[config.mk]
export PLATFORM = asap7
export DESIGN_NAME = mux3_rr_arbiter
export DESIGN_NICKNAME = d
export VERILOG_FILES = /design/src/rtl/mux3_rr_arbiter.sv
export SDC_FILE = /design/constraint.sdc
export NUM_CORES = 1
export LEC_CHECK = 0
export BUFFER_PORTS_ARGS = -buffer_cell BUFx4_ASAP7_75t_R
export CAP_MARGIN = 0
export CORE_MARGIN = 1
export CORE_UTILIZATION = 50
export CORNER = WC
export DETAILED_ROUTE_END_ITERATION = 8
export HOLD_SLACK_MARGIN = 2.0
export PLACE_DENSITY = 0.85
export REMOVE_ABC_BUFFERS = 1
export SLEW_MARGIN = 20
export SYNTH_ARGS = -nofsm -noshare
export SYNTH_HDL_FRONTEND = slang
export SYNTH_SLANG_ARGS = --single-unit
export TNS_END_PERCENT = 1
[constraint.sdc]
# times in ps, capacitances in fF
create_clock -name CLK -period 420 [get_ports CLK]
set_input_delay 0 -clock CLK [delete_from_list [all_inputs] [get_ports CLK]]
set_output_delay 0 -clock CLK [all_outputs]
set_load 0.5 [all_outputs]
[src/rtl/mux3_rr_arbiter.sv]
// Round-robin arbiter for a shared 3:1 datapath mux with valid/ready toward one sink.
// Supports locked multi-beat ownership, capped at HOLD_MAX beats per grant.
module mux3_rr_arbiter #(
    parameter int HOLD_MAX = 4,
    parameter int CNT_W    = 4
) (
    input  logic             CLK,
    input  logic             RESET_N,
    input  logic [2:0]       REQ,
    input  logic [2:0]       LOCK,
    input  logic             OUT_READY,
    output logic [2:0]       GNT,
    output logic [1:0]       Sel,
    output logic             OUT_VALID,
    output logic             BUSY,
    output logic [CNT_W-1:0] BEAT_CNT
);

    localparam logic       IDLE  = 1'b0;
    localparam logic       GRANT = 1'b1;
    localparam logic [1:0] NONE  = 2'd3;

    logic             state, nxt_state;
    logic [1:0]       last, nxt_last, nxt_sel, win;
    logic [2:0]       nxt_gnt, others, cand;
    logic [CNT_W-1:0] nxt_cnt;
    logic [CNT_W:0]   cnt_inc, hold_lim;
    logic             owner_req, owner_lock, xfer, keep;

    // Search starts just after the last winner and wraps; NONE means no candidate.
    function automatic logic [1:0] pick(input logic [2:0] c, input logic [1:0] lw);
        logic [1:0] r;
        r = NONE;
        case (lw)
            2'd0: begin
                if (c[1]) r = 2'd1;
                else if (c[2]) r = 2'd2;
                else if (c[0]) r = 2'd0;
            end
            2'd1: begin
                if (c[2]) r = 2'd2;
                else if (c[0]) r = 2'd0;
                else if (c[1]) r = 2'd1;
            end
            default: begin
                if (c[0]) r = 2'd0;
                else if (c[1]) r = 2'd1;
                else if (c[2]) r = 2'd2;
            end
        endcase
        return r;
    endfunction

    assign BUSY       = (state == GRANT);
    assign owner_req  = |(REQ & GNT);
    assign owner_lock = |(LOCK & GNT);
    assign OUT_VALID  = BUSY & owner_req;

    assign cnt_inc  = {1'b0, BEAT_CNT} + {{CNT_W{1'b0}}, 1'b1};
    assign hold_lim = (CNT_W+1)'(HOLD_MAX);

    always_comb begin
        xfer   = OUT_VALID & OUT_READY;
        keep   = xfer & owner_lock & (cnt_inc < hold_lim);
        // The current owner only competes again when nobody else is asking.
        others = REQ & ~GNT;
        cand   = (BUSY && (others != 3'b000)) ? others : REQ;
        win    = pick(cand, last);

        nxt_state = state;
        nxt_gnt   = GNT;
        nxt_sel   = Sel;
        nxt_cnt   = BEAT_CNT;
        nxt_last  = last;

        if (keep) begin
            nxt_cnt = cnt_inc[CNT_W-1:0];
        end else if (!BUSY || xfer || !owner_req) begin
            nxt_cnt = '0;
            if (win == NONE) begin
                nxt_state = IDLE;
                nxt_gnt   = 3'b000;
                nxt_sel   = 2'b00;
            end else begin
                nxt_state = GRANT;
                nxt_gnt   = 3'b001 << win;
                nxt_sel   = win;
                nxt_last  = win;
            end
        end
    end

    always_ff @(posedge CLK) begin
        if (!RESET_N) begin
            state    <= IDLE;
            GNT      <= 3'b000;
            Sel      <= 2'b00;
            BEAT_CNT <= '0;
            last     <= 2'd2;
        end else begin
            state    <= nxt_state;
            GNT      <= nxt_gnt;
            Sel      <= nxt_sel;
            BEAT_CNT <= nxt_cnt;
            last     <= nxt_last;
        end
    end

endmodule

[asap7_excerpts/config.mk]
# From asap7/config.mk (excerpt)
# A value set with ?= is a default, which the design's own settings replace.
export DONT_USE_CELLS          = *x1p*_ASAP7* *xp*_ASAP7*
export DONT_USE_CELLS          += SDF* ICG*
export IO_PLACER_H             ?= M4
export IO_PLACER_V             ?= M5
export MIN_ROUTING_LAYER       ?= M2
export MIN_CLK_ROUTING_LAYER   ?= M4
export MAX_ROUTING_LAYER       ?= M7
[asap7_excerpts/tech.lef]
# From asap7/lef/asap7_tech_1x_201209.lef (excerpt)
LAYER M1
  TYPE ROUTING ;
  DIRECTION VERTICAL ;
  PITCH 0.036 ;
  WIDTH 0.018 ;
END M1
LAYER M2
  TYPE ROUTING ;
  DIRECTION HORIZONTAL ;
  WIDTH 0.018 ;
  PITCH 0.045 0.036 ;
END M2
LAYER M3
  TYPE ROUTING ;
  DIRECTION VERTICAL ;
  PITCH 0.036 ;
  WIDTH 0.018 ;
END M3
LAYER M4
  TYPE ROUTING ;
  DIRECTION HORIZONTAL ;
  PITCH 0.048 ;
  WIDTH 0.024 ;
END M4
LAYER M5
  TYPE ROUTING ;
  DIRECTION VERTICAL ;
  PITCH 0.048 ;
  WIDTH 0.024 ;
END M5
LAYER M6
  TYPE ROUTING ;
  DIRECTION HORIZONTAL ;
  PITCH 0.064 ;
  WIDTH 0.032 ;
END M6
LAYER M7
  TYPE ROUTING ;
  DIRECTION VERTICAL ;
  PITCH 0.064 ;
  WIDTH 0.032 ;
  TYPE ROUTING ;
  DIRECTION VERTICAL ;
END M7
# From asap7/lef/asap7sc7p5t_28_R_1x_220121a.lef (excerpt)
SITE asap7sc7p5t
  CLASS CORE ;
  SIZE 0.054 BY 0.270 ;
END asap7sc7p5t
[asap7_excerpts/setRC.tcl]
# From asap7/setRC.tcl (excerpt)
# kohm/um and fF/um, for estimates until the routed wires are extracted.
set_layer_rc -layer M2 -resistance 4.62311E-02 -capacitance 1.84542E-01
set_layer_rc -layer M3 -resistance 3.63251E-02 -capacitance 1.53955E-01
set_layer_rc -layer M4 -resistance 2.03083E-02 -capacitance 1.89434E-01
set_layer_rc -layer M5 -resistance 1.93005E-02 -capacitance 1.71593E-01
set_layer_rc -layer M6 -resistance 1.18619E-02 -capacitance 1.76146E-01
set_layer_rc -layer M7 -resistance 1.25311E-02 -capacitance 1.47030E-01
set_wire_rc -signal -resistance 3.23151E-02 -capacitance 1.73323E-01
set_wire_rc -clock -resistance 5.13971E-02 -capacitance 1.44549E-01
[asap7_excerpts/cells.lib]
/* Excerpt of the cell library that the flow read, with its values unchanged. It holds, for a
   selection of cell families, the type with the most instances after synthesis. Some cells of the
   worst setup path after synthesis are included. Delay tables are given for some arcs of that path,
   cut to the rows and columns near its slews and loads. Where several tables fit an arc's edges,
   the slowest sets its delay; tables that set no delay on this path are left out. All files have
   the units and conditions of the first. Other cells, attributes and tables are omitted. */
/* asap7/lib/NLDM/asap7sc7p5t_AO_RVT_SS_nldm_211120.lib.gz */
library (asap7sc7p5t_AO_RVT_SS_nldm_211120) {
  delay_model : table_lookup;
  capacitive_load_unit (1,ff);
  leakage_power_unit : "1pW";
  time_unit : "1ps";
  voltage_unit : "1V";
  nom_temperature : 100;
  nom_voltage : 0.63;
  operating_conditions (PVT_0P63V_100C) {
    process : 1;
    temperature : 100;
    voltage : 0.63;
  }
  lu_table_template (delay_template_7x7_x1) {
    variable_1 : input_net_transition;
    variable_2 : total_output_net_capacitance;
  }
  cell (AO222x2_ASAP7_75t_R) {
    area : 0.17496;
    pin (Y) {
      direction : output;
      function : "(A1 * A2) + (B1 * B2) + (C1 * C2)";
      max_capacitance : 92.16;
      timing () {
        related_pin : "B2";
        timing_sense : positive_unate;
        timing_type : combinational;
        when : "(A1 * !A2 * B1 * C1 * !C2)";
        cell_fall (delay_template_7x7_x1) {
          index_1 ("10, 20, 40, 80");
          index_2 ("1.44, 2.88");
          values ( \
            "65.4876, 72.4278", \
            "67.8333, 74.7474", \
            "72.3641, 79.3118", \
            "81.7004, 88.5382" \
          );
        }
      }
    }
    pin (A1) {
      direction : input;
      capacitance : 0.505873;
    }
    pin (A2) {
      direction : input;
      capacitance : 0.476042;
    }
    pin (B1) {
      direction : input;
      capacitance : 0.502801;
    }
    pin (B2) {
      direction : input;
      capacitance : 0.460242;
    }
    pin (C1) {
      direction : input;
      capacitance : 0.547447;
    }
    pin (C2) {
      direction : input;
      capacitance : 0.504078;
    }
  }
}
/* asap7/lib/NLDM/asap7sc7p5t_INVBUF_RVT_SS_nldm_220122.lib.gz */
library (asap7sc7p5t_INVBUF_RVT_SS_nldm_211120) {
  lu_table_template (delay_template_7x7_x1) {
    variable_1 : input_net_transition;
    variable_2 : total_output_net_capacitance;
  }
  cell (BUFx6f_ASAP7_75t_R) {
    area : 0.1458;
    pin (Y) {
      direction : output;
      function : "A";
      max_capacitance : 184.32;
      timing () {
        related_pin : "A";
        timing_sense : positive_unate;
        timing_type : combinational;
        cell_rise (delay_template_7x7_x1) {
          index_1 ("10, 20, 40");
          index_2 ("2.88, 5.76, 11.52");
          values ( \
            "22.4354, 26.2877, 32.9521", \
            "26.0903, 29.8465, 36.5101", \
            "32.6793, 36.4116, 43.1712" \
          );
        }
      }
    }
    pin (A) {
      direction : input;
      capacitance : 1.11924;
    }
  }
  cell (INVx1_ASAP7_75t_R) {
    area : 0.04374;
    leakage_power () {
      value : 707.158;
    }
    pin (Y) {
      direction : output;
      function : "!A";
      max_capacitance : 46.08;
    }
    pin (A) {
      direction : input;
      capacitance : 0.578766;
    }
  }
}
/* asap7/lib/NLDM/asap7sc7p5t_OA_RVT_SS_nldm_211120.lib.gz */
library (asap7sc7p5t_OA_RVT_SS_nldm_211120) {
  lu_table_template (delay_template_7x7_x1) {
    variable_1 : input_net_transition;
    variable_2 : total_output_net_capacitance;
  }
  cell (OA21x2_ASAP7_75t_R) {
    area : 0.10206;
    leakage_power () {
      value : 2495.68;
    }
    pin (Y) {
      direction : output;
      function : "(A1 * B) + (A2 * B)";
      max_capacitance : 92.16;
      timing () {
        related_pin : "A1";
        timing_sense : positive_unate;
        timing_type : combinational;
        cell_rise (delay_template_7x7_x1) {
          index_1 ("20, 40");
          index_2 ("1.44, 2.88, 5.76");
          values ( \
            "35.1807, 40.9632, 51.1013", \
            "41.7221, 47.4843, 57.5448" \
          );
        }
      }
    }
    pin (A1) {
      direction : input;
      capacitance : 0.513005;
    }
    pin (A2) {
      direction : input;
      capacitance : 0.542924;
    }
    pin (B) {
      direction : input;
      capacitance : 0.531608;
    }
  }
}
/* asap7/lib/NLDM/asap7sc7p5t_SEQ_RVT_SS_nldm_220123.lib */
library (asap7sc7p5t_SEQ_RVT_SS_nldm_220123) {
  lu_table_template (delay_template_7x7) {
    variable_1 : input_net_transition;
    variable_2 : total_output_net_capacitance;
  }
  cell (DFFHQNx1_ASAP7_75t_R) {
    area : 0.2916;
    leakage_power () {
      value : 3148.24;
    }
    pin (QN) {
      direction : output;
      function : "IQN";
      max_capacitance : 46.08;
      timing () {
        related_pin : "CLK";
        timing_sense : non_unate;
        timing_type : rising_edge;
        cell_rise (delay_template_7x7) {
          index_1 ("5, 10, 20");
          index_2 ("1.44, 2.88, 5.76, 11.52");
          values ( \
            "76.5347, 89.0468, 110.158, 148.157", \
            "78.3365, 90.8545, 111.962, 149.964", \
            "82.0118, 94.5251, 115.641, 153.635" \
          );
        }
      }
    }
    pin (CLK) {
      direction : input;
      capacitance : 0.446638;
    }
    pin (D) {
      direction : input;
      capacitance : 0.524726;
    }
    ff (IQN,IQNN) {
      clocked_on : "CLK";
      next_state : "!D";
    }
  }
}
/* asap7/lib/NLDM/asap7sc7p5t_SIMPLE_RVT_SS_nldm_211120.lib.gz */
library (asap7sc7p5t_SIMPLE_RVT_SS_nldm_211120) {
  lu_table_template (delay_template_7x7_x1) {
    variable_1 : input_net_transition;
    variable_2 : total_output_net_capacitance;
  }
  cell (AND4x1_ASAP7_75t_R) {
    area : 0.10206;
    pin (Y) {
      direction : output;
      function : "(A * B * C * D)";
      max_capacitance : 46.08;
      timing () {
        related_pin : "B";
        timing_sense : positive_unate;
        timing_type : combinational;
        cell_rise (delay_template_7x7_x1) {
          index_1 ("10, 20, 40");
          index_2 ("0.72, 1.44");
          values ( \
            "42.3584, 48.8892", \
            "44.5637, 51.158", \
            "49.3543, 55.7968" \
          );
        }
      }
    }
    pin (A) {
      direction : input;
      capacitance : 0.553061;
    }
    pin (B) {
      direction : input;
      capacitance : 0.510941;
    }
    pin (C) {
      direction : input;
      capacitance : 0.507309;
    }
    pin (D) {
      direction : input;
      capacitance : 0.526481;
    }
  }
  cell (NAND2x2_ASAP7_75t_R) {
    area : 0.1458;
    pin (Y) {
      direction : output;
      function : "(!A) + (!B)";
      max_capacitance : 92.16;
      timing () {
        related_pin : "B";
        timing_sense : negative_unate;
        timing_type : combinational;
        cell_rise (delay_template_7x7_x1) {
          index_1 ("20, 40, 80");
          index_2 ("1.44, 2.88, 5.76");
          values ( \
            "17.7064, 22.496, 32.0957", \
            "23.2688, 29.5775, 39.4848", \
            "31.0298, 39.5017, 52.8463" \
          );
        }
      }
    }
    pin (A) {
      direction : input;
      capacitance : 1.79122;
    }
    pin (B) {
      direction : input;
      capacitance : 1.91095;
    }
  }
  cell (NOR2x1_ASAP7_75t_R) {
    area : 0.08748;
    leakage_power () {
      value : 1352.53;
    }
    pin (Y) {
      direction : output;
      function : "(!A * !B)";
      max_capacitance : 46.08;
    }
    pin (A) {
      direction : input;
      capacitance : 0.940205;
    }
    pin (B) {
      direction : input;
      capacitance : 0.955654;
    }
  }
}
Use of the excerpt's cells after synthesis
{"lib_cell": "DFFHQNx1", "n": 8, "area_um2": 2.333}
{"lib_cell": "INVx1", "n": 8, "area_um2": 0.350}
{"lib_cell": "OA21x2", "n": 6, "area_um2": 0.612}
{"lib_cell": "NOR2x1", "n": 5, "area_um2": 0.437}
{"lib_cell": "AO222x2", "n": 2, "area_um2": 0.350}
{"lib_cell": "BUFx6f", "n": 2, "area_um2": 0.292}
{"lib_cell": "AND4x1", "n": 2, "area_um2": 0.204}
{"lib_cell": "NAND2x2", "n": 1, "area_um2": 0.146}
{"lib_cell": "types not in the excerpt (20)", "n": 37, "area_um2": 3.558}
{"lib_cell": "all cells", "n": 71, "area_um2": 8.281}

Cell delays on the worst setup path before layout
Ideal clock, no wire load.
{"block": "synth_launch", "path_kind": "register to register", "launch_clock_arrival_ps": 0.0}
{"lib_cell": "DFFHQNx1", "pins": "CLK->QN", "edges": "rise->rise", "input_transition_ps": 0.0, "fanout": 5, "output_load_fF": 5.46, "cell_delay_ps": 106.2}
{"lib_cell": "INVx4", "pins": "A->Y", "edges": "rise->fall", "input_transition_ps": 93.2, "fanout": 4, "output_load_fF": 1.92, "cell_delay_ps": 21.6}
{"lib_cell": "AO222x2", "pins": "B2->Y", "edges": "fall->fall", "input_transition_ps": 24.1, "fanout": 1, "output_load_fF": 1.91, "cell_delay_ps": 71.0}
{"lib_cell": "NAND2x2", "pins": "B->Y", "edges": "fall->rise", "input_transition_ps": 27.9, "fanout": 3, "output_load_fF": 1.65, "cell_delay_ps": 20.7}
{"lib_cell": "AO21x2", "pins": "B->Y", "edges": "rise->rise", "input_transition_ps": 25.8, "fanout": 1, "output_load_fF": 1.12, "cell_delay_ps": 28.5}
{"lib_cell": "BUFx6f", "pins": "A->Y", "edges": "rise->rise", "input_transition_ps": 16.7, "fanout": 9, "output_load_fF": 7.24, "cell_delay_ps": 30.4}
{"lib_cell": "AND4x1", "pins": "B->Y", "edges": "rise->rise", "input_transition_ps": 23.3, "fanout": 2, "output_load_fF": 1.01, "cell_delay_ps": 48.0}
{"lib_cell": "OA21x2", "pins": "A1->Y", "edges": "rise->rise", "input_transition_ps": 27.0, "fanout": 1, "output_load_fF": 0.52, "cell_delay_ps": 33.8}
{"block": "synth_path_end", "arrival_ps": 360.2, "required_ps": 391.8, "slack_ps": 31.6}

==> results.yml <==
setup_path:
  r2r-start: "GNT[1]"
  startpoint_type: "register"
  endpoint_kind: "register"
  worstRegToRegCells: 7
  worstPathRequired_ps: 468
  path_class: "reg -> reg"
  worstReg2RegEnd: "GNT[2]"
  crit_fanout: 5
  ff2ff_setup_slack_ps: 30
  worstPathArrival_ps: 438
  startpoint: "GNT[1]"
  crit_end: "GNT[2]"
grt:
  grt.overflow.total: 0
  grt_max_degree: 9
  grt_pass1_vias: 588
  grt_util_all_layers_pct: 4.82
  grt_pass1_wl_microns: 226
route:
  ant_nets: 0
  drtPass1Iterations: 2
  remaining_drc_errors: 0
  routed-wl-m3_microns: 57
  wirelength_microns: 141
  via_per_inst: 5.57
  drt_iter0_drc: 16
  routedLengthm2_microns: 60
  wire_per_inst_microns: 1.23
  vias: 641
  dr_wl_m4_microns: 13
timing:
  worst_slew_pin_slew_ps: 101
  period_share_pct: 92.9
  fin_tns_setup_ps: 0
  min_period_ps: 390
  fin_skew_ps: 3.24
  rsz0062_at_grt: "false"
  setup_ws_ps: 30.0
  fmax_mhz: 2560
  max_slew_margin_pct: 68.5
  hold_violations: 0
  setup-violations-final: 0
  slew_violations: 0
place:
  place_hpwl_microns: 120
  dp_slack_ps: 28.4
  io_buffers: 17
  gp_congestion: 0.498
  placedCellCount: 111
synthesis:
  ys_top_cells_by_area: "DFFHQNx1 28%, OA21x2 7.4%, NOR2x1 5.3%"
  synth_area_leader_cell: "DFFHQNx1"
  netlist_area_sq_um: 8.28
  netlist_instances: 71
  syn_avg_cell_area_sq_um: 0.117
  seq_area_frac_synth_pct: 28.2
  ys_ff_latch: 8
  synth_common_cells: "8 x DFFHQNx1, 8 x INVx1, 6 x OA21x2"
  ys_warn_count: 1
  synth_top_flop_cell: "DFFHQNx1"
  synth_cell_type_count: 28
  netlist.area_leader.share_pct: 28.2
  synthArstFlopShare_pct: 0
power:
  total_power_mw: 0.0486
  powerDensity_nw_per_um2: 4590
  static-leakage-power_nw: 138
  max-vdd-ir-drop_mv: 0.996
die:
  core-area_sq_um: 15.1
  dieArea_sq_um: 36.8
  start_util_pct: 54.8
  die_h_microns: 6.07
  dieWidth_microns: 6.07
  io_pins: 20
  rows: 14
clock_network:
  clkTransAtPathRegs_ps: 22
  cts_root_buffer: "BUFx2"
  cts_tree: "built"
  cts_sinks: 8
  clock_latency_ps: 54
  post_cts_resize_count: 0
  postCtsSetupRepairBufs: 0
  htreeDepth: 1
  cts_buffer_depth: 2
  cts_made_buffers: 3
cells_and_area:
  drive_gt1_share_pct: 50.6
  final_nets: 98
  area_delta_synth_final_pct: 27.8
  num_antenna_cells: 0
  final_cells: 115
  final_core_util_pct: 70.1
worst_hold_path:
  min_path_type: "in -> reg"
run_status:
  status: "completed"
run:
  maxCapViolations: 0
[cells in the final DEF, fill, tap and decap left out, types with 2 or more instances in the layout]
master and count:
BUFx4 17, DFFHQNx1 8, INVx1 8, OA21x2 6, NOR2x1 5, BUFx2 5
INVx2 4, AOI21x1 3, AND3x1 3, AO222x2 2, OR2x4 2, AND4x1 2
OAI21x1 2, NAND2x1 2, AO22x1 2, AO21x1 2, OA211x2 2, TIELOx1 2
[critical path, cell delays in order (launching register included)]
cell and delay [ps]:
DFFHQNx1 117, INVx4 24, AO222x2 72, OAI21x1 15, AO21x2 46, BUFx2 47, NOR2x1 22, OA21x2 41
[how the worst min path moves through the flow]
stage | depth (start not counted) | slack (ps) | to | start
6_report | 3 | 16 | BEAT_CNT[0] | OUT_READY
5_1_grt | 3 | 16 | BEAT_CNT[0] | OUT_READY
3_5_place_dp | 2 | 54 | GNT[1] | RESET_N
3_3_place_gp | 2 | 54 | GNT[1] | RESET_N
4_1_cts | 3 | 16 | BEAT_CNT[0] | OUT_READY
2_1_floorplan | 1 | 5 | GNT[1] | RESET_N
[registers in the layout, indices dropped and copies added, names as in the netlist]
register and count:
GNT 3, BEAT_CNT 2, BUSY 1, last 2
[report_power, final]
| part | internal [mW] | total (mW) | switching, mW |
|---|---|---|---|
| registers | 0.0196 | 0.0216 | 0.00189 |
| logic | 0.00923 | 0.0161 | 0.00674 |
| clock network | 0.00566 | 0.0110 | 0.00533 |
[area by class of cell]
cell class / instances / area, sq um
repair buffers: 19 / 1.88
tie cells: 2 / 0.0875
multi-input cells: 42 / 4.58
clock buffers: 3 / 0.219
flip-flops and latches: 8 / 2.33
inverters: 13 / 0.671
well taps: 28 / 0.816
fillers: 85 / 4.52
[kinds of logic (layout without fill, tap and decap cells)]
family	count (synthesis)	in the layout	synth area share, %
flip-flops	8	8	28.2
buffers and inverters	20	35	16.0
AND/OR/NAND/NOR	19	19	22.0
other	1	2	0.528
AO/OA/AOI/OAI	23	23	33.3
[per-stage QoR]
step	area, sq um	hold WS (ps)
finish	10.6	16.5
global route	10.6	15.8
CTS	10.6	16.2
detailed placement	10.3	54.3
global placement	10.3	54.0
floorplan	7.67	4.97
[timing repair]
action / 4_1_cts / 5_1_grt
hold buffers: 1 / 0
setup endpoints to repair: 0 / 0
endpoints found under the hold margin: 4 / 0
[metal layers]
layer | vias to the layer above | global-route usage, % | share of wire, %
M7 | - | 0 | 0
M6 | 0 | 0 | 0
M5 | 0 | 3.07 | 6.4
M4 | 10 | 1.43 | 9.2
M3 | 34 | 7.89 | 40
M2 | 329 | 11.4 | 43
M1 | 268 | - | -
Power figures use the tool's default switching activity.
